### config.mk
export PLATFORM = ihp-sg13g2
export DESIGN_NAME = barrel_shift_arbiter_4bit
export DESIGN_NICKNAME = d
export VERILOG_FILES = /design/src/rtl/barrel_shift_pkg.sv /design/src/rtl/rr_arbiter_2.sv /design/src/rtl/barrel_shift_arbiter_4bit.sv
export SDC_FILE = /design/constraint.sdc
export NUM_CORES = 1
export LEC_CHECK = 0
export ABC_AREA = 0
export BUFFER_PORTS_ARGS = -buffer_cell sg13g2_buf_1
export CORE_AREA = 24 24 87 90
export DETAILED_ROUTE_END_ITERATION = 10
export DIE_AREA = 0 0 111 114
export PLACE_DENSITY = 0.43
export SETUP_SLACK_MARGIN = 0.5
export SYNTH_ARGS = -nofsm -noshare
export SYNTH_HDL_FRONTEND = slang
export SYNTH_HIERARCHICAL = 1
export SYNTH_SLANG_ARGS = --single-unit
### constraint.sdc
create_clock -name clk -period 1.3 [get_ports clk]
set_input_delay 0.195 -clock clk [delete_from_list [all_inputs] [get_ports clk]]
set_output_delay 0.195 -clock clk [all_outputs]
set_load 0.05 [all_outputs]
### src/rtl/barrel_shift_pkg.sv
// Shared types and helpers for the shared 4-bit left barrel shifter and its arbiter.
// Holds the data/amount widths, the output-slot state encoding and the zero-fill shift rule.
package barrel_shift_pkg;

  localparam int DATA_W  = 4;
  localparam int AMT_W   = 2;
  localparam int NUM_REQ = 2;

  typedef enum logic {
    ST_EMPTY = 1'b0,
    ST_FULL  = 1'b1
  } state_t;

  // Bits shifted past the MSB are dropped; vacated LSBs are zero-filled.
  function automatic logic [DATA_W-1:0] shift_left(input logic [DATA_W-1:0] data,
                                                   input logic [AMT_W-1:0]  amt);
    logic [DATA_W-1:0] res;
    unique case (amt)
      2'd0:    res = data;
      2'd1:    res = {data[2:0], 1'b0};
      2'd2:    res = {data[1:0], 2'b00};
      2'd3:    res = {data[0], 3'b000};
      default: res = data;
    endcase
    return res;
  endfunction

endpackage

### src/rtl/rr_arbiter_2.sv
// Two-way round-robin arbiter: combinational one-hot grant, no latency.
// Contention goes to the requester not granted last; last_grant moves only when a grant is consumed.
module rr_arbiter_2 #(
  parameter bit FIRST_PRIO = 1'b0
) (
  input  logic       clk,
  input  logic       rst_n,
  input  logic [1:0] req,
  input  logic       advance,
  output logic [1:0] grant
);

  logic last_grant;

  always_comb begin
    grant = 2'b00;
    unique case (req)
      2'b01:   grant = 2'b01;
      2'b10:   grant = 2'b10;
      2'b11:   grant = last_grant ? 2'b01 : 2'b10;
      default: grant = 2'b00;
    endcase
  end

  // Reset to the opposite of FIRST_PRIO so the first contention favours FIRST_PRIO.
  always_ff @(posedge clk or negedge rst_n) begin
    if (!rst_n) begin
      last_grant <= ~FIRST_PRIO;
    end else if (advance) begin
      last_grant <= grant[1];
    end
  end

endmodule

### src/rtl/barrel_shift_arbiter_4bit.sv
// Two requesters share one registered 4-bit left shifter; result appears 1 cycle after accept.
// Readies drop while the output slot is full and out_ready is low; back-to-back at 1 result/cycle.
module barrel_shift_arbiter_4bit
  import barrel_shift_pkg::*;
#(
  parameter bit FIRST_PRIO = 1'b0
) (
  input  logic             clk,
  input  logic             rst_n,
  input  logic             req0_valid,
  output logic             req0_ready,
  input  logic [DATA_W-1:0] req0_data,
  input  logic [AMT_W-1:0]  req0_amt,
  input  logic             req1_valid,
  output logic             req1_ready,
  input  logic [DATA_W-1:0] req1_data,
  input  logic [AMT_W-1:0]  req1_amt,
  output logic             out_valid,
  input  logic             out_ready,
  output logic [DATA_W-1:0] out_data,
  output logic             out_id
);

  state_t              state;
  logic [NUM_REQ-1:0]  grant;
  logic                slot_free;
  logic                accept;
  logic [DATA_W-1:0]   sel_data;
  logic [AMT_W-1:0]    sel_amt;

  rr_arbiter_2 #(
    .FIRST_PRIO (FIRST_PRIO)
  ) u_arb (
    .clk     (clk),
    .rst_n   (rst_n),
    .req     ({req1_valid, req0_valid}),
    .advance (accept),
    .grant   (grant)
  );

  // rst_n gating keeps both readies low for the whole time reset is asserted.
  assign slot_free  = rst_n && ((state == ST_EMPTY) || out_ready);
  assign req0_ready = slot_free && grant[0];
  assign req1_ready = slot_free && grant[1];
  assign accept     = req0_ready || req1_ready;

  assign sel_data   = grant[1] ? req1_data : req0_data;
  assign sel_amt    = grant[1] ? req1_amt  : req0_amt;
  assign out_valid  = (state == ST_FULL);

  always_ff @(posedge clk or negedge rst_n) begin
    if (!rst_n) begin
      state    <= ST_EMPTY;
      out_data <= '0;
      out_id   <= 1'b0;
    end else if (accept) begin
      state    <= ST_FULL;
      out_data <= shift_left(sel_data, sel_amt);
      out_id   <= grant[1];
    end else if (out_ready) begin
      state    <= ST_EMPTY;
    end
  end

endmodule

==> flow_summary.html, run 1 <==
<table>
<tr><th>Metric</th><th>Value</th></tr>
<tr><th colspan="2">Synthesis</th></tr>
<tr><td>Sequential cell area fraction in the yosys report</td><td>40.73%</td></tr>
<tr><td>Total of warnings raised by yosys</td><td>4</td></tr>
<tr><td>Syn_nets</td><td>between 70 and 80</td></tr>
<tr><td>Gate Count Post-Synth</td><td>55</td></tr>
<tr><td>Leading register cell type out of synthesis</td><td>sg13g2_dfrbpq_1</td></tr>
<tr><td>Netlist cell types</td><td>20</td></tr>
<tr><td>Avg Cell Area, Syn</td><td>roughly 15 sq um</td></tr>
<tr><td>Seq cells post-synth</td><td>7</td></tr>
<tr><td>Post-synthesis instance area</td><td>841.9 sq um</td></tr>
<tr><th colspan="2">Cells and area</th></tr>
<tr><td>Total number of nets in the final design</td><td>~130</td></tr>
<tr><td>Most frequent standard cell in the layout excluding fill and tap cells</td><td>sg13g2_buf_1</td></tr>
<tr><td>Commonest cells after routing, fill and taps aside</td><td>sg13g2_buf_1, sg13g2_buf_2, sg13g2_o21ai_1, sg13g2_dfrbpq_1, sg13g2_nand2_1</td></tr>
<tr><td>Area growth from synthesis to layout</td><td>65.73%</td></tr>
<tr><td>Post-route cell area</td><td>1395 sq um</td></tr>
<tr><td>Final core occ</td><td>36.69%</td></tr>
<tr><td>Fraction of final layout cells with drive strength greater than 1</td><td>24.55%</td></tr>
<tr><td>Antenna cell count</td><td>0</td></tr>
<tr><th colspan="2">Route</th></tr>
<tr><td>DRC violations left</td><td>0</td></tr>
<tr><td>Metal3 WL</td><td>roughly 1200 um</td></tr>
<tr><td>Count of vias placed by the detailed router</td><td>559</td></tr>
<tr><td>DRT Wirelength</td><td>about 2500 um</td></tr>
<tr><td>Post-detailed-route via-to-cell ratio</td><td>5.082</td></tr>
<tr><td>Length of routed Metal4 wiring</td><td>around 21 um</td></tr>
<tr><td>Metal2 Routed Length</td><td>approximately 1200 um</td></tr>
<tr><td>Antenna viol nets, final</td><td>0</td></tr>
<tr><td>Routed length per instance</td><td>22.81 um</td></tr>
<tr><td>Total iterations of the first detailed-routing run</td><td>4</td></tr>
<tr><td>Count of routing violations after the opening detailed-route iteration</td><td>33</td></tr>
<tr><th colspan="2">Global route</th></tr>
<tr><td>Total global routing overflow</td><td>0</td></tr>
<tr><td>Vias in the first global route</td><td>633</td></tr>
<tr><td>Overall global routing resource usage</td><td>2.950%</td></tr>
<tr><td>Antenna violations before repair</td><td>0</td></tr>
<tr><td>First-pass GRT wire length</td><td>slightly below 4000 um</td></tr>
<tr><td>Maximum number of pins on one net before global-route repair</td><td>7</td></tr>
<tr><th colspan="2">CTS</th></tr>
<tr><td>Maximum level of the CTS H-tree</td><td>1</td></tr>
<tr><td>Clock-pin slew of the registers on the worst-case setup and hold paths</td><td>0.05 ns</td></tr>
<tr><td>Clock Latency Late Sink</td><td>0.15 ns</td></tr>
<tr><td>TritonCTS sink count</td><td>7</td></tr>
<tr><td>Clock buffer count from CTS</td><td>3</td></tr>
<tr><td>Buffers from clock root to sink, at most</td><td>2</td></tr>
<tr><td>CTS root buffer</td><td>sg13g2_buf_2</td></tr>
<tr><td>CTS tree</td><td>done</td></tr>
<tr><th colspan="2">Min path</th></tr>
<tr><td>Hold Path Cell Cnt</td><td>3</td></tr>
<tr><td>Type of the tightest min-delay check</td><td>in -&gt; reg</td></tr>
<tr><th colspan="2">STA</th></tr>
<tr><td>Maximum operating frequency</td><td>0.8207 GHz</td></tr>
<tr><td>Worst clock skew</td><td>around 0.0014 ns</td></tr>
<tr><td>Relative slew slack</td><td>91.15%</td></tr>
<tr><td>Min cycle time layout</td><td>1.218 ns</td></tr>
<tr><td>Count of pins over their slew limit</td><td>0</td></tr>
<tr><td>Pins over their fanout limit</td><td>0</td></tr>
<tr><td>Post-Route Hold Slack</td><td>0.2473 ns</td></tr>
<tr><td>Unrepaired setup endpoints after global routing</td><td>yes</td></tr>
<tr><td>Final count of negative-setup-slack endpoints</td><td>0</td></tr>
<tr><td>Count of endpoints failing hold in the final timing report</td><td>0</td></tr>
<tr><td>Tcrit/Tclk final</td><td>between 90% and 100%</td></tr>
<tr><td>Slew at the pin closest to its max-slew limit</td><td>0.2220 ns</td></tr>
<tr><th colspan="2">Place</th></tr>
<tr><td>Half-perimeter wire length after placement</td><td>1829 um</td></tr>
<tr><td>Placed instance area</td><td>between 1000 and 1500 sq um</td></tr>
<tr><td>GPL Wtd Cong</td><td>0.4990</td></tr>
<tr><td>Count of input and output buffers</td><td>24</td></tr>
<tr><th colspan="2">Critical path</th></tr>
<tr><td>Class of the most critical setup path</td><td>reg -&gt; reg</td></tr>
<tr><td>R2r worst-path depth</td><td>13</td></tr>
<tr><td>CP max-delay cell</td><td>sg13g2_dfrbpq_2</td></tr>
<tr><td>Most frequent CP cell</td><td>sg13g2_buf_1</td></tr>
<tr><td>Largest fanout of any net on the critical path</td><td>2</td></tr>
<tr><td>CP cell instances</td><td>nand2b_1, buf_1, buf_1, buf_1, buf_1, buf_1, buf_1, buf_2, buf_2, buf_2, buf_2, buf_2, a21oi_2</td></tr>
<tr><td>Crit path largest cell delay</td><td>0.20 ns</td></tr>
<tr><td>Critical path startpoint category</td><td>flip-flop</td></tr>
<tr><td>Setup crit end kind</td><td>flip-flop</td></tr>
<tr><td>Data required time at the worst endpoint</td><td>1.34 ns</td></tr>
<tr><td>Arrival time reported for the critical path endpoint</td><td>1.26 ns</td></tr>
<tr><th colspan="2">Floorplanning</th></tr>
<tr><td>Die extent in x</td><td>111 um</td></tr>
<tr><td>Full die area</td><td>around 13000 sq um</td></tr>
<tr><td>Total I/O pin count</td><td>25</td></tr>
<tr><td>Number of rows in the core area</td><td>16</td></tr>
<tr><td>Placeable core area</td><td>3803 sq um</td></tr>
<tr><td>Initial Util</td><td>around 22%</td></tr>
<tr><td>Die Height</td><td>around 110 um</td></tr>
<tr><td>Number of tap cells added at floorplan</td><td>0</td></tr>
<tr><th colspan="2">Flow run</th></tr>
<tr><td>Max-capacitance violation count</td><td>0</td></tr>
<tr><th colspan="2">Status</th></tr>
<tr><td>Status</td><td>finished, final reports clean</td></tr>
<tr><th colspan="2">Power</th></tr>
<tr><td>Power density over cell area</td><td>590.5 nW/um^2</td></tr>
<tr><td>Leakage power summed over all cells</td><td>0.1552 uW</td></tr>
<tr><td>Worst ir drop on vdd</td><td>2.031 mV</td></tr>
</table>
==> per-stage QoR <==
| step | total power (uW) | setup WS, ns | cells | setup TNS (ns) |
|---|---|---|---|---|
| 2_1_floorplan | 555.0 | 0.2608 | 55 | 0 |
| 3_3_place_gp | 623.6 | 0.1853 | 80 | 0 |
| 3_5_place_dp | 624.7 | 0.09232 | 80 | 0 |
| 4_1_cts | 787.0 | 0.1786 | 105 | 0 |
| 5_1_grt | 871.9 | -0.008661 | 110 | -0.008661 |
| 6_report | 824.0 | 0.08150 | 110 | 0 |
==> repair_timing <==
item,CTS,global route
setup endpoints to repair,9,9
gates cloned,0,0
resized for setup,15,11
setup buffers,21,5
hold buffers,0,0
pin swaps,6,4
==> cells by family after synthesis <==
logic type	count (synthesis)	synth area share, %
flip-flops	7	40.73
AO/OA/AOI/OAI	10	10.78
multiplexers	5	13.36
buffers and inverters	4	3.664
AND/OR/NAND/NOR	29	31.47
==> registers in the layout, summed over array words and instances (netlist names) <==
name              count
out_data              4
out_id                1
out_valid             1
u_arb/last_grant      1
==> critical path: cells and delay by family, from the launching register on <==
kind	cells	cell delay, ns
flip-flops	1	0.20
buffers and inverters	11	0.75
AO/OA/AOI/OAI	1	0.05
AND/OR/NAND/NOR	1	0.10
==> routing by layer <==
metal / share of wire (%) / vias to the layer above / global-route usage [%]
Metal1: - / 302 / -
Metal2: 50 / 253 / 7.173
Metal3: 50 / 4 / 4.916
Metal4: 0.84 / 0 / 0
Metal5: 0 / - / 0
==> path summary, 6_finish.rpt <==
kind / startpoint / endpoint / slack [ns]
worst max-delay path: u_arb/last_grant / u_arb/last_grant / 0.08
worst min-delay path: out_ready / out_valid / 0.25
worst max register to register: u_arb/last_grant / u_arb/last_grant / 0.08
worst min register to register: out_data[3] / out_data[3] / 0.29
max in group asynchronous: rst_n / out_data[3] / 0.81
min in group asynchronous: rst_n / u_arb/last_grant / 0.27
==> final cells by class <==
class / count / area, sq um
Fill cell: 269 / 2408
Timing Repair Buffer: 52 / 495.3
Multi-Input combinational cell: 44 / 488.1
Sequential cell: 7 / 344.7
Inverter: 3 / 34.47
Clock buffer: 3 / 27.22
Clock inverter: 1 / 5.443
==> synth_stat cells (2+ instances only) <==
cell type | number | area [sq um]
sg13g2_nor2_1 | 4 | 29.03
sg13g2_nand2b_1 | 4 | 36.29
sg13g2_nand2_1 | 6 | 43.55
sg13g2_dfrbpq_1 | 7 | 342.9
sg13g2_mux2_1 | 3 | 54.43
sg13g2_inv_1 | 3 | 16.33
sg13g2_a21oi_1 | 4 | 36.29
sg13g2_nor2b_1 | 3 | 27.22
sg13g2_o21ai_1 | 6 | 54.43
sg13g2_nand3_1 | 3 | 27.22
sg13g2_and2_1 | 2 | 18.14
sg13g2_or2_1 | 2 | 18.14
==> power by group <==
part	total (uW)	switching (uW)	internal [uW]
registers	379	15.9	363
clock network	101	53.0	47.9
logic	344	189	155
No activity file was read; power rests on OpenSTA's default activity.
==> inputs of run 2 (changes only) <==
PLACE_DENSITY = unset   (was 0.43)
PLACE_DENSITY_LB_ADDON = 0.2   (was unset)
==> run 2 against run 1 <==
Clock skew barely moved; die area did not move; via count fell by 4.1%; final cell count rose by 0.91%; utilization rose by 0.29 points; cell area rose by 0.78%; clock power fell by 4%; routed wire length fell by 4.7%; critical path depth did not move; sequential cell count did not move; sequential share of layout area fell by 0.19 points; hold slack improved by 0.0092 ns; largest cell class unchanged; largest power group unchanged.
==> flow_summary.html, run 2 (synthesized netlist as in run 1, its figures left out) <==
<table>
<tr><th>Metric</th><th>Value</th></tr>
<tr><th colspan="2">Critical path</th></tr>
<tr><td>Critical path's top delay family</td><td>buffers and inverters</td></tr>
<tr><td>Crit path largest cell delay</td><td>0.19 ns (about the same)</td></tr>
<tr><td>Critical Path Source</td><td>u_arb/last_grant</td></tr>
<tr><td>Worst reg2reg startpoint</td><td>u_arb/last_grant</td></tr>
<tr><td>Number of buffers and inverters on the critical path</td><td>11 (unchanged)</td></tr>
<tr><td>Critical path startpoint category</td><td>flip-flop</td></tr>
<tr><td>Largest fanout of any net on the critical path</td><td>2 (unchanged)</td></tr>
<tr><td>Setup crit end kind</td><td>flip-flop</td></tr>
<tr><td>Data required time at the worst endpoint</td><td>1.33 ns (about the same)</td></tr>
<tr><td>CP cell instances</td><td>nand2b_1, buf_1, buf_1, buf_1, buf_1, buf_1, buf_1, buf_2, buf_1, buf_1, buf_1, buf_2, a21oi_2</td></tr>
<tr><td>Arrival time reported for the critical path endpoint</td><td>1.21 ns (-0.05 ns)</td></tr>
<tr><td>CP max-delay cell</td><td>sg13g2_dfrbpq_2</td></tr>
<tr><td>Most frequent CP cell</td><td>sg13g2_buf_1</td></tr>
<tr><td>Class of the most critical setup path</td><td>reg -&gt; reg</td></tr>
<tr><th colspan="2">Global route</th></tr>
<tr><td>First-pass GRT wire length</td><td>3873 um (-2.4%)</td></tr>
<tr><td>Maximum number of pins on one net before global-route repair</td><td>8 (+1)</td></tr>
<tr><td>Overall global routing resource usage</td><td>2.868% (-0.082 points)</td></tr>
<tr><td>Vias in the first global route</td><td>593 (-6.3%)</td></tr>
<tr><td>Total global routing overflow</td><td>0 (unchanged)</td></tr>
<tr><td>Antenna violations before repair</td><td>0 (unchanged)</td></tr>
<tr><th colspan="2">Route</th></tr>
<tr><td>Count of vias placed by the detailed router</td><td>536 (-4.1%)</td></tr>
<tr><td>DRC violations left</td><td>0 (unchanged)</td></tr>
<tr><td>Routed length per instance</td><td>21.54 um (-5.6%)</td></tr>
<tr><td>Length of routed Metal4 wiring</td><td>64 um (+200%)</td></tr>
<tr><td>DRT Wirelength</td><td>2391 um (-4.7%)</td></tr>
<tr><td>Antenna viol nets, final</td><td>0 (unchanged)</td></tr>
<tr><td>Metal2 Routed Length</td><td>1195 um (-3.8%)</td></tr>
<tr><td>Post-detailed-route via-to-cell ratio</td><td>4.829 (-5.0%)</td></tr>
<tr><td>Metal3 WL</td><td>1132 um (-9.1%)</td></tr>
<tr><td>Count of routing violations after the opening detailed-route iteration</td><td>60 (+82%)</td></tr>
<tr><td>Total iterations of the first detailed-routing run</td><td>4 (unchanged)</td></tr>
<tr><th colspan="2">Cells and area</th></tr>
<tr><td>Post-route cell area</td><td>1406 sq um (+0.78%)</td></tr>
<tr><td>Total number of nets in the final design</td><td>129 (+0.78%)</td></tr>
<tr><td>Non-filler instance count after layout</td><td>111 (+0.91%)</td></tr>
<tr><td>Most frequent standard cell in the layout excluding fill and tap cells</td><td>sg13g2_buf_1</td></tr>
<tr><td>Area growth from synthesis to layout</td><td>67.03%</td></tr>
<tr><td>Fraction of final layout cells with drive strength greater than 1</td><td>24.32% (-0.22 points)</td></tr>
<tr><td>Register with the most flip-flops</td><td>out_data</td></tr>
<tr><td>Commonest cells after routing, fill and taps aside</td><td>sg13g2_buf_1, sg13g2_buf_2, sg13g2_buf_8, sg13g2_o21ai_1, sg13g2_dfrbpq_1</td></tr>
<tr><td>Max reg flops</td><td>4 (unchanged)</td></tr>
<tr><td>Antenna cell count</td><td>0 (unchanged)</td></tr>
<tr><th colspan="2">STA</th></tr>
<tr><td>Min cycle time layout</td><td>1.179 ns (-0.03959 ns)</td></tr>
<tr><td>Relative slew slack</td><td>91.09% (about the same)</td></tr>
<tr><td>Tcrit/Tclk final</td><td>90.69% (-3.0 points)</td></tr>
<tr><td>Post-route setup TNS</td><td>0 ns (unchanged)</td></tr>
<tr><td>Pins over their fanout limit</td><td>0 (unchanged)</td></tr>
<tr><td>Final count of negative-setup-slack endpoints</td><td>0 (unchanged)</td></tr>
<tr><td>Slew at the pin closest to its max-slew limit</td><td>0.2234 ns (+0.001447 ns)</td></tr>
<tr><td>Count of pins over their slew limit</td><td>0 (unchanged)</td></tr>
<tr><td>Unrepaired setup endpoints after global routing</td><td>yes</td></tr>
<tr><td>Maximum operating frequency</td><td>0.8482 GHz (+3.4%)</td></tr>
<tr><td>Worst clock skew</td><td>0.0008536 ns (-0.0004995 ns)</td></tr>
<tr><td>Count of endpoints failing hold in the final timing report</td><td>0 (unchanged)</td></tr>
<tr><th colspan="2">Place</th></tr>
<tr><td>Half-perimeter wire length after placement</td><td>1738 um (-5.0%)</td></tr>
<tr><td>Count of input and output buffers</td><td>24 (unchanged)</td></tr>
<tr><td>Number of placed cells counting well taps</td><td>80 (unchanged)</td></tr>
<tr><td>GPL Wtd Cong</td><td>0.5155 (+3.3%)</td></tr>
<tr><td>Placed instance area</td><td>1038 sq um (unchanged)</td></tr>
<tr><th colspan="2">CTS</th></tr>
<tr><td>Clock Latency Late Sink</td><td>0.15 ns (about the same)</td></tr>
<tr><td>Clock buffer count from CTS</td><td>3 (unchanged)</td></tr>
<tr><td>CTS root buffer</td><td>sg13g2_buf_2</td></tr>
<tr><td>CTS tree</td><td>done</td></tr>
<tr><td>TritonCTS sink count</td><td>7 (unchanged)</td></tr>
<tr><td>Buffers from clock root to sink, at most</td><td>2 (unchanged)</td></tr>
<tr><td>Maximum level of the CTS H-tree</td><td>1 (unchanged)</td></tr>
<tr><td>Hold-fix buffers, CTS</td><td>0 (unchanged)</td></tr>
<tr><td>Clock-pin slew of the registers on the worst-case setup and hold paths</td><td>0.05 ns (about the same)</td></tr>
<tr><th colspan="2">Min path</th></tr>
<tr><td>Type of the tightest min-delay check</td><td>in -&gt; reg</td></tr>
<tr><td>Worst hold path startpoint</td><td>out_ready</td></tr>
<tr><th colspan="2">Power</th></tr>
<tr><td>Switching portion of total power</td><td>30.80% (-0.48 points)</td></tr>
<tr><td>Internal Dissipation</td><td>570.1 uW (+0.73%)</td></tr>
<tr><td>Fraction of power consumed by the clock network</td><td>11.8% (-0.5 points)</td></tr>
<tr><td>Worst ir drop on vdd</td><td>2.905 mV (+43%)</td></tr>
<tr><td>Leakage power summed over all cells</td><td>0.1584 uW (+2.1%)</td></tr>
<tr><td>Sequential Power Share</td><td>46.0% (about the same)</td></tr>
<tr><td>Combinational cell fraction of total power</td><td>42.2% (+0.5 points)</td></tr>
<tr><td>Switch Pwr</td><td>253.8 uW (-1.5%)</td></tr>
<tr><td>Power density over cell area</td><td>586.1 nW/um^2 (-0.75%)</td></tr>
<tr><th colspan="2">Flow run</th></tr>
<tr><td>Max-capacitance violation count</td><td>0 (unchanged)</td></tr>
<tr><th colspan="2">Status</th></tr>
<tr><td>Status</td><td>finished, final reports clean</td></tr>
<tr><th colspan="2">Floorplanning</th></tr>
<tr><td>Placeable core area</td><td>3803 sq um (unchanged)</td></tr>
<tr><td>Total I/O pin count</td><td>25 (unchanged)</td></tr>
<tr><td>Initial Util</td><td>22.14% (unchanged)</td></tr>
<tr><td>Die Height</td><td>114 um (unchanged)</td></tr>
<tr><td>Die extent in x</td><td>111 um (unchanged)</td></tr>
<tr><td>Number of tap cells added at floorplan</td><td>0 (unchanged)</td></tr>
<tr><td>Number of rows in the core area</td><td>16 (unchanged)</td></tr>
<tr><td>Full die area</td><td>12650 sq um (unchanged)</td></tr>
</table>
==> run 2: changes by cell type in the layout (fill, tap and decap cells not counted) <==
cell,before,now
sg13g2_inv_4,1,0
sg13g2_buf_8,4,7
sg13g2_buf_2,11,8
sg13g2_inv_1,2,3
sg13g2_nand2_2,1,2
sg13g2_and3_1,1,0
sg13g2_and3_2,0,1
sg13g2_buf_1,39,41
sg13g2_buf_16,1,0
sg13g2_nand2_1,5,4
==> run 2: power by group through the flow <==
stage | sequential [uW] | combinational (uW) | clock [uW]
floorplan | 457 | 97.8 | 0
global placement | 383 | 241 | 0
detailed placement | 382 | 241 | 0
CTS | 378 | 300 | 100
global route | 385 | 376 | 113
finish | 379 | 348 | 97.2
==> run 2: path summary, 6_finish.rpt <==
check,cells past startpoint,to,slack (ns)
min in group asynchronous,2,u_arb/last_grant,0.47
max reg2reg,13,u_arb/last_grant,0.12
min,3,out_valid,0.26
min reg2reg,2,out_data[0],0.28
max in group asynchronous,2,out_data[2],0.81
max,13,u_arb/last_grant,0.12
==> run 2: what timing repair did <==
| item | 4_1_cts | 5_1_grt |
|---|---|---|
| pin swaps | 7 | 8 |
| setup endpoints to repair | 9 | 10 |
| setup buffers | 19 | 8 |
| resized for setup | 13 | 14 |
==> run 2: through the flow <==
step / total power (uW) / hold slack (ns) / setup slack (ns) / utilization (%)
floorplan: 555.0 / 0.2898 / 0.2608 / -
global placement: 624.4 / 0.2744 / 0.1804 / 27.29
detailed placement: 622.8 / 0.2754 / 0.1399 / 27.29
CTS: 778.2 / 0.2516 / 0.1848 / 33.68
global route: 874.0 / 0.2600 / 0.03931 / 36.98
finish: 824.1 / 0.2565 / 0.1211 / 36.98
==> run 2: cell type report <==
| type | count | area [sq um] |
|---|---|---|
| clock buffer | 3 | 27.22 |
| clock inverter | 1 | 5.443 |
| fill | 259 | 2397 |
| inverter | 3 | 29.03 |
| multi-input combinational | 44 | 491.7 |
| sequential | 7 | 344.7 |
| timing repair buffer | 53 | 508.0 |
==> run 2: routing by layer <==
layer | GRT usage (%) | share of wire, % | up-vias
Metal1 | - | - | 307
Metal2 | 7.057 | 50 | 220
Metal3 | 4.717 | 47 | 9
Metal4 | 0 | 2.7 | 0
Metal5 | 0 | 0 | -
==> run 2: worst min-delay path: cells and delay by family <==
kind	cells	cell delay (ns)
buffers and inverters	1	0.05
and+or+nand+nor	2	0.13
==> inputs of run 3 (changes only) <==
CELL_PAD_IN_SITES_DETAIL_PLACEMENT = 1   (was unset)
CELL_PAD_IN_SITES_GLOBAL_PLACEMENT = 2   (was unset)
CORE_AREA = 20 20 83 86   (was 24 24 87 90)
DIE_AREA = 0 0 103 106   (was 0 0 111 114)
==> run 3 against run 2 <==
First-iteration DRC count shrank 68%; non-clock buffer count shrank 11; die area shrank 14%; sequential share of layout area grew 2.8 points; combinational power shrank 16%; sequential cell count unchanged; cell area is 10% lower; total power down 7.1%; sequential power about the same; register-to-register slack gained 0.02 ns; largest power group unchanged; highest routed layer is now Metal3.
==> flow_summary.html, run 3 (synthesized netlist as in run 1, its figures left out) <==
<table>
<tr><th>Metric</th><th>Value</th></tr>
<tr><th colspan="2">STA</th></tr>
<tr><td>Post-route setup TNS</td><td>0 ns (unchanged)</td></tr>
<tr><td>Maximum operating frequency</td><td>0.8577 GHz (+1.1%)</td></tr>
<tr><td>Post-Route Hold Slack</td><td>0.2613 ns (+0.004803 ns)</td></tr>
<tr><td>Unrepaired setup endpoints after global routing</td><td>yes</td></tr>
<tr><td>Count of endpoints failing hold in the final timing report</td><td>0 (unchanged)</td></tr>
<tr><td>Final Worst Setup Slack</td><td>0.1341 ns (+0.01301 ns)</td></tr>
<tr><td>Final count of negative-setup-slack endpoints</td><td>0 (unchanged)</td></tr>
<tr><td>Slew at the pin closest to its max-slew limit</td><td>0.2286 ns (+0.005216 ns)</td></tr>
<tr><td>Relative slew slack</td><td>90.88% (-0.21 points)</td></tr>
<tr><td>Pins over their fanout limit</td><td>0 (unchanged)</td></tr>
<tr><td>Tcrit/Tclk final</td><td>89.68% (-1.0 points)</td></tr>
<tr><td>Count of pins over their slew limit</td><td>0 (unchanged)</td></tr>
<tr><td>Min cycle time layout</td><td>1.166 ns (-0.01301 ns)</td></tr>
<tr><td>Worst clock skew</td><td>0.003267 ns (+0.002414 ns)</td></tr>
<tr><th colspan="2">Critical path</th></tr>
<tr><td>CP max-delay cell</td><td>sg13g2_dfrbpq_2</td></tr>
<tr><td>Crit path largest cell delay</td><td>0.19 ns (about the same)</td></tr>
<tr><td>Largest fanout of any net on the critical path</td><td>3 (+1)</td></tr>
<tr><td>Setup crit end kind</td><td>output port</td></tr>
<tr><td>Critical path startpoint category</td><td>flip-flop</td></tr>
<tr><td>Class of the most critical setup path</td><td>reg -&gt; out</td></tr>
<tr><td>Arrival time reported for the critical path endpoint</td><td>0.97 ns (-0.24 ns)</td></tr>
<tr><td>CP cell instances</td><td>nand2b_1, and2_2, or2_1, nand3_1, buf_4, nor2_2, buf_8</td></tr>
<tr><td>Data required time at the worst endpoint</td><td>1.11 ns (-0.22 ns)</td></tr>
<tr><th colspan="2">Place</th></tr>
<tr><td>GPL Wtd Cong</td><td>0.5159 (about the same)</td></tr>
<tr><td>Number of placed cells counting well taps</td><td>81 (+1.3%)</td></tr>
<tr><td>Half-perimeter wire length after placement</td><td>1738 um (about the same)</td></tr>
<tr><td>Pre-CTS WS</td><td>0.06725 ns (-0.07264 ns)</td></tr>
<tr><td>Count of input and output buffers</td><td>24 (unchanged)</td></tr>
<tr><th colspan="2">Global route</th></tr>
<tr><td>Metal4 capacity usage during global routing</td><td>0% (unchanged)</td></tr>
<tr><td>Vias in the first global route</td><td>587 (-1.0%)</td></tr>
<tr><td>Total global routing overflow</td><td>0 (unchanged)</td></tr>
<tr><td>Global Route Metal2 Usage</td><td>7.218% (+0.16 points)</td></tr>
<tr><td>Maximum number of pins on one net before global-route repair</td><td>7 (-1)</td></tr>
<tr><td>Most used routing layer</td><td>Metal2</td></tr>
<tr><td>Metal3 Resource Use GR</td><td>4.937% (+0.22 points)</td></tr>
<tr><td>Antenna violations before repair</td><td>0 (unchanged)</td></tr>
<tr><td>Overall global routing resource usage</td><td>2.957% (+0.090 points)</td></tr>
<tr><td>First-pass GRT wire length</td><td>3506 um (-9.5%)</td></tr>
<tr><th colspan="2">CTS</th></tr>
<tr><td>CTS tree</td><td>done</td></tr>
<tr><td>TritonCTS sink count</td><td>7 (unchanged)</td></tr>
<tr><td>Clock Latency Late Sink</td><td>0.15 ns (about the same)</td></tr>
<tr><td>CTS root buffer</td><td>sg13g2_buf_2</td></tr>
<tr><td>Clock buffer count from CTS</td><td>3 (unchanged)</td></tr>
<tr><td>Clock-pin slew of the registers on the worst-case setup and hold paths</td><td>0.05 ns (about the same)</td></tr>
<tr><td>Buffers from clock root to sink, at most</td><td>2 (unchanged)</td></tr>
<tr><td>Maximum level of the CTS H-tree</td><td>1 (unchanged)</td></tr>
<tr><th colspan="2">Power</th></tr>
<tr><td>Power density over cell area</td><td>606.4 nW/um^2 (+3.5%)</td></tr>
<tr><td>Leakage power summed over all cells</td><td>0.1555 uW (-1.9%)</td></tr>
<tr><td>Worst ir drop on vdd</td><td>1.234 mV (-58%)</td></tr>
<tr><th colspan="2">Cells and area</th></tr>
<tr><td>Total number of nets in the final design</td><td>118 (-8.5%)</td></tr>
<tr><td>Fraction of final layout cells with drive strength greater than 1</td><td>20.00% (-4.3 points)</td></tr>
<tr><td>Register with the most flip-flops</td><td>out_data</td></tr>
<tr><td>Non-filler instance count after layout</td><td>100 (-9.9%)</td></tr>
<tr><td>Most frequent standard cell in the layout excluding fill and tap cells</td><td>sg13g2_buf_1</td></tr>
<tr><td>Max reg flops</td><td>4 (unchanged)</td></tr>
<tr><td>Commonest cells after routing, fill and taps aside</td><td>sg13g2_buf_1, sg13g2_o21ai_1, sg13g2_dfrbpq_1, sg13g2_nand2_1</td></tr>
<tr><td>Area taken by flip-flops and latches</td><td>344.7 sq um (unchanged)</td></tr>
<tr><td>Multi-input combinational cell area</td><td>482.6 sq um (-1.8%)</td></tr>
<tr><td>Fillers</td><td>289 (+12%)</td></tr>
<tr><td>Antenna cell count</td><td>0 (unchanged)</td></tr>
<tr><td>Area growth from synthesis to layout</td><td>50.00%</td></tr>
<tr><th colspan="2">Floorplanning</th></tr>
<tr><td>Total I/O pin count</td><td>25 (unchanged)</td></tr>
<tr><td>Number of rows in the core area</td><td>16 (unchanged)</td></tr>
<tr><td>Die Height</td><td>106 um (-7.0%)</td></tr>
<tr><td>Die extent in x</td><td>103 um (-7.2%)</td></tr>
<tr><td>Number of tap cells added at floorplan</td><td>0 (unchanged)</td></tr>
<tr><td>Full die area</td><td>10920 sq um (-14%)</td></tr>
<tr><td>Initial Util</td><td>22.31% (+0.17 points)</td></tr>
<tr><td>Placeable core area</td><td>3774 sq um (-0.76%)</td></tr>
<tr><th colspan="2">Route</th></tr>
<tr><td>DRC violations left</td><td>0 (unchanged)</td></tr>
<tr><td>Count of routing violations after the opening detailed-route iteration</td><td>19 (-68%)</td></tr>
<tr><td>Metal3 WL</td><td>1092 um (-3.5%)</td></tr>
<tr><td>Routed length per instance</td><td>22.21 um (+3.1%)</td></tr>
<tr><td>DRT Wirelength</td><td>2221 um (-7.1%)</td></tr>
<tr><td>Metal2 Routed Length</td><td>1129 um (-5.5%)</td></tr>
<tr><td>Post-detailed-route via-to-cell ratio</td><td>4.960 (+2.7%)</td></tr>
<tr><td>Length of routed Metal4 wiring</td><td>0 um (-100%)</td></tr>
<tr><td>Total iterations of the first detailed-routing run</td><td>2 (-2)</td></tr>
<tr><td>Count of vias placed by the detailed router</td><td>496 (-7.5%)</td></tr>
<tr><td>Antenna viol nets, final</td><td>0 (unchanged)</td></tr>
<tr><th colspan="2">Status</th></tr>
<tr><td>Status</td><td>finished, final reports clean</td></tr>
<tr><th colspan="2">Min path</th></tr>
<tr><td>Type of the tightest min-delay check</td><td>in -&gt; reg</td></tr>
<tr><th colspan="2">Flow run</th></tr>
<tr><td>Max-capacitance violation count</td><td>0 (unchanged)</td></tr>
</table>
-- run 3: what timing repair did --
item | in CTS | in global routing
setup buffers | 12 | 3
endpoints found under the hold margin | 0 | 0
resized for setup | 11 | 6
endpoints found under the setup margin | 9 | 9
hold buffers | 0 | 0
pin swaps | 3 | 2
-- run 3: power breakdown --
group	total (uW)	switching (uW)	internal [uW]
clock	94.7	46.8	47.8
sequential	379	15.9	364
combinational	292	172	119
-- run 3: cell type report --
cell class | count | area share (%)
clock inverters | 1 | 0.4310
repair buffers | 42 | 30.03
inverters | 3 | 1.868
clock buffers | 3 | 2.155
flip-flops and latches | 7 | 27.30
multi-input cells | 44 | 38.22
-- run 3: final timing paths --
kind | start | end | slack [ns] | cells after the start
max | u_arb/last_grant | req1_ready | 0.13 | 7
min | out_ready | out_valid | 0.26 | 3
max reg2reg | u_arb/last_grant | out_id | 0.14 | 11
min reg2reg | out_data[1] | out_data[1] | 0.29 | 2
max in group asynchronous | rst_n | out_data[3] | 0.80 | 2
min in group asynchronous | rst_n | u_arb/last_grant | 0.28 | 1
-- run 3: metal layers --
metal | part of all wire, % | vias up
Metal5 | 0 | -
Metal4 | 0 | 0
Metal3 | 49 | 0
Metal2 | 51 | 212
Metal1 | - | 284
-- run 3: critical path: cells and delay by family (launching register included) --
family                 cells  cell delay, ns
buffers and inverters      2            0.21
flip-flops                 1            0.19
AND/OR/NAND/NOR            5            0.43
-- run 3: through the flow --
step / instance area [sq um] / power [uW] / utilization [%]
floorplan: 847.3 / 555.0 / -
global placement: 1045 / 624.3 / 27.69
detailed placement: 1045 / 625.9 / 27.69
CTS: 1208 / 756.3 / 32.02
global route: 1263 / 807.8 / 33.46
finish: 1263 / 765.7 / 33.46
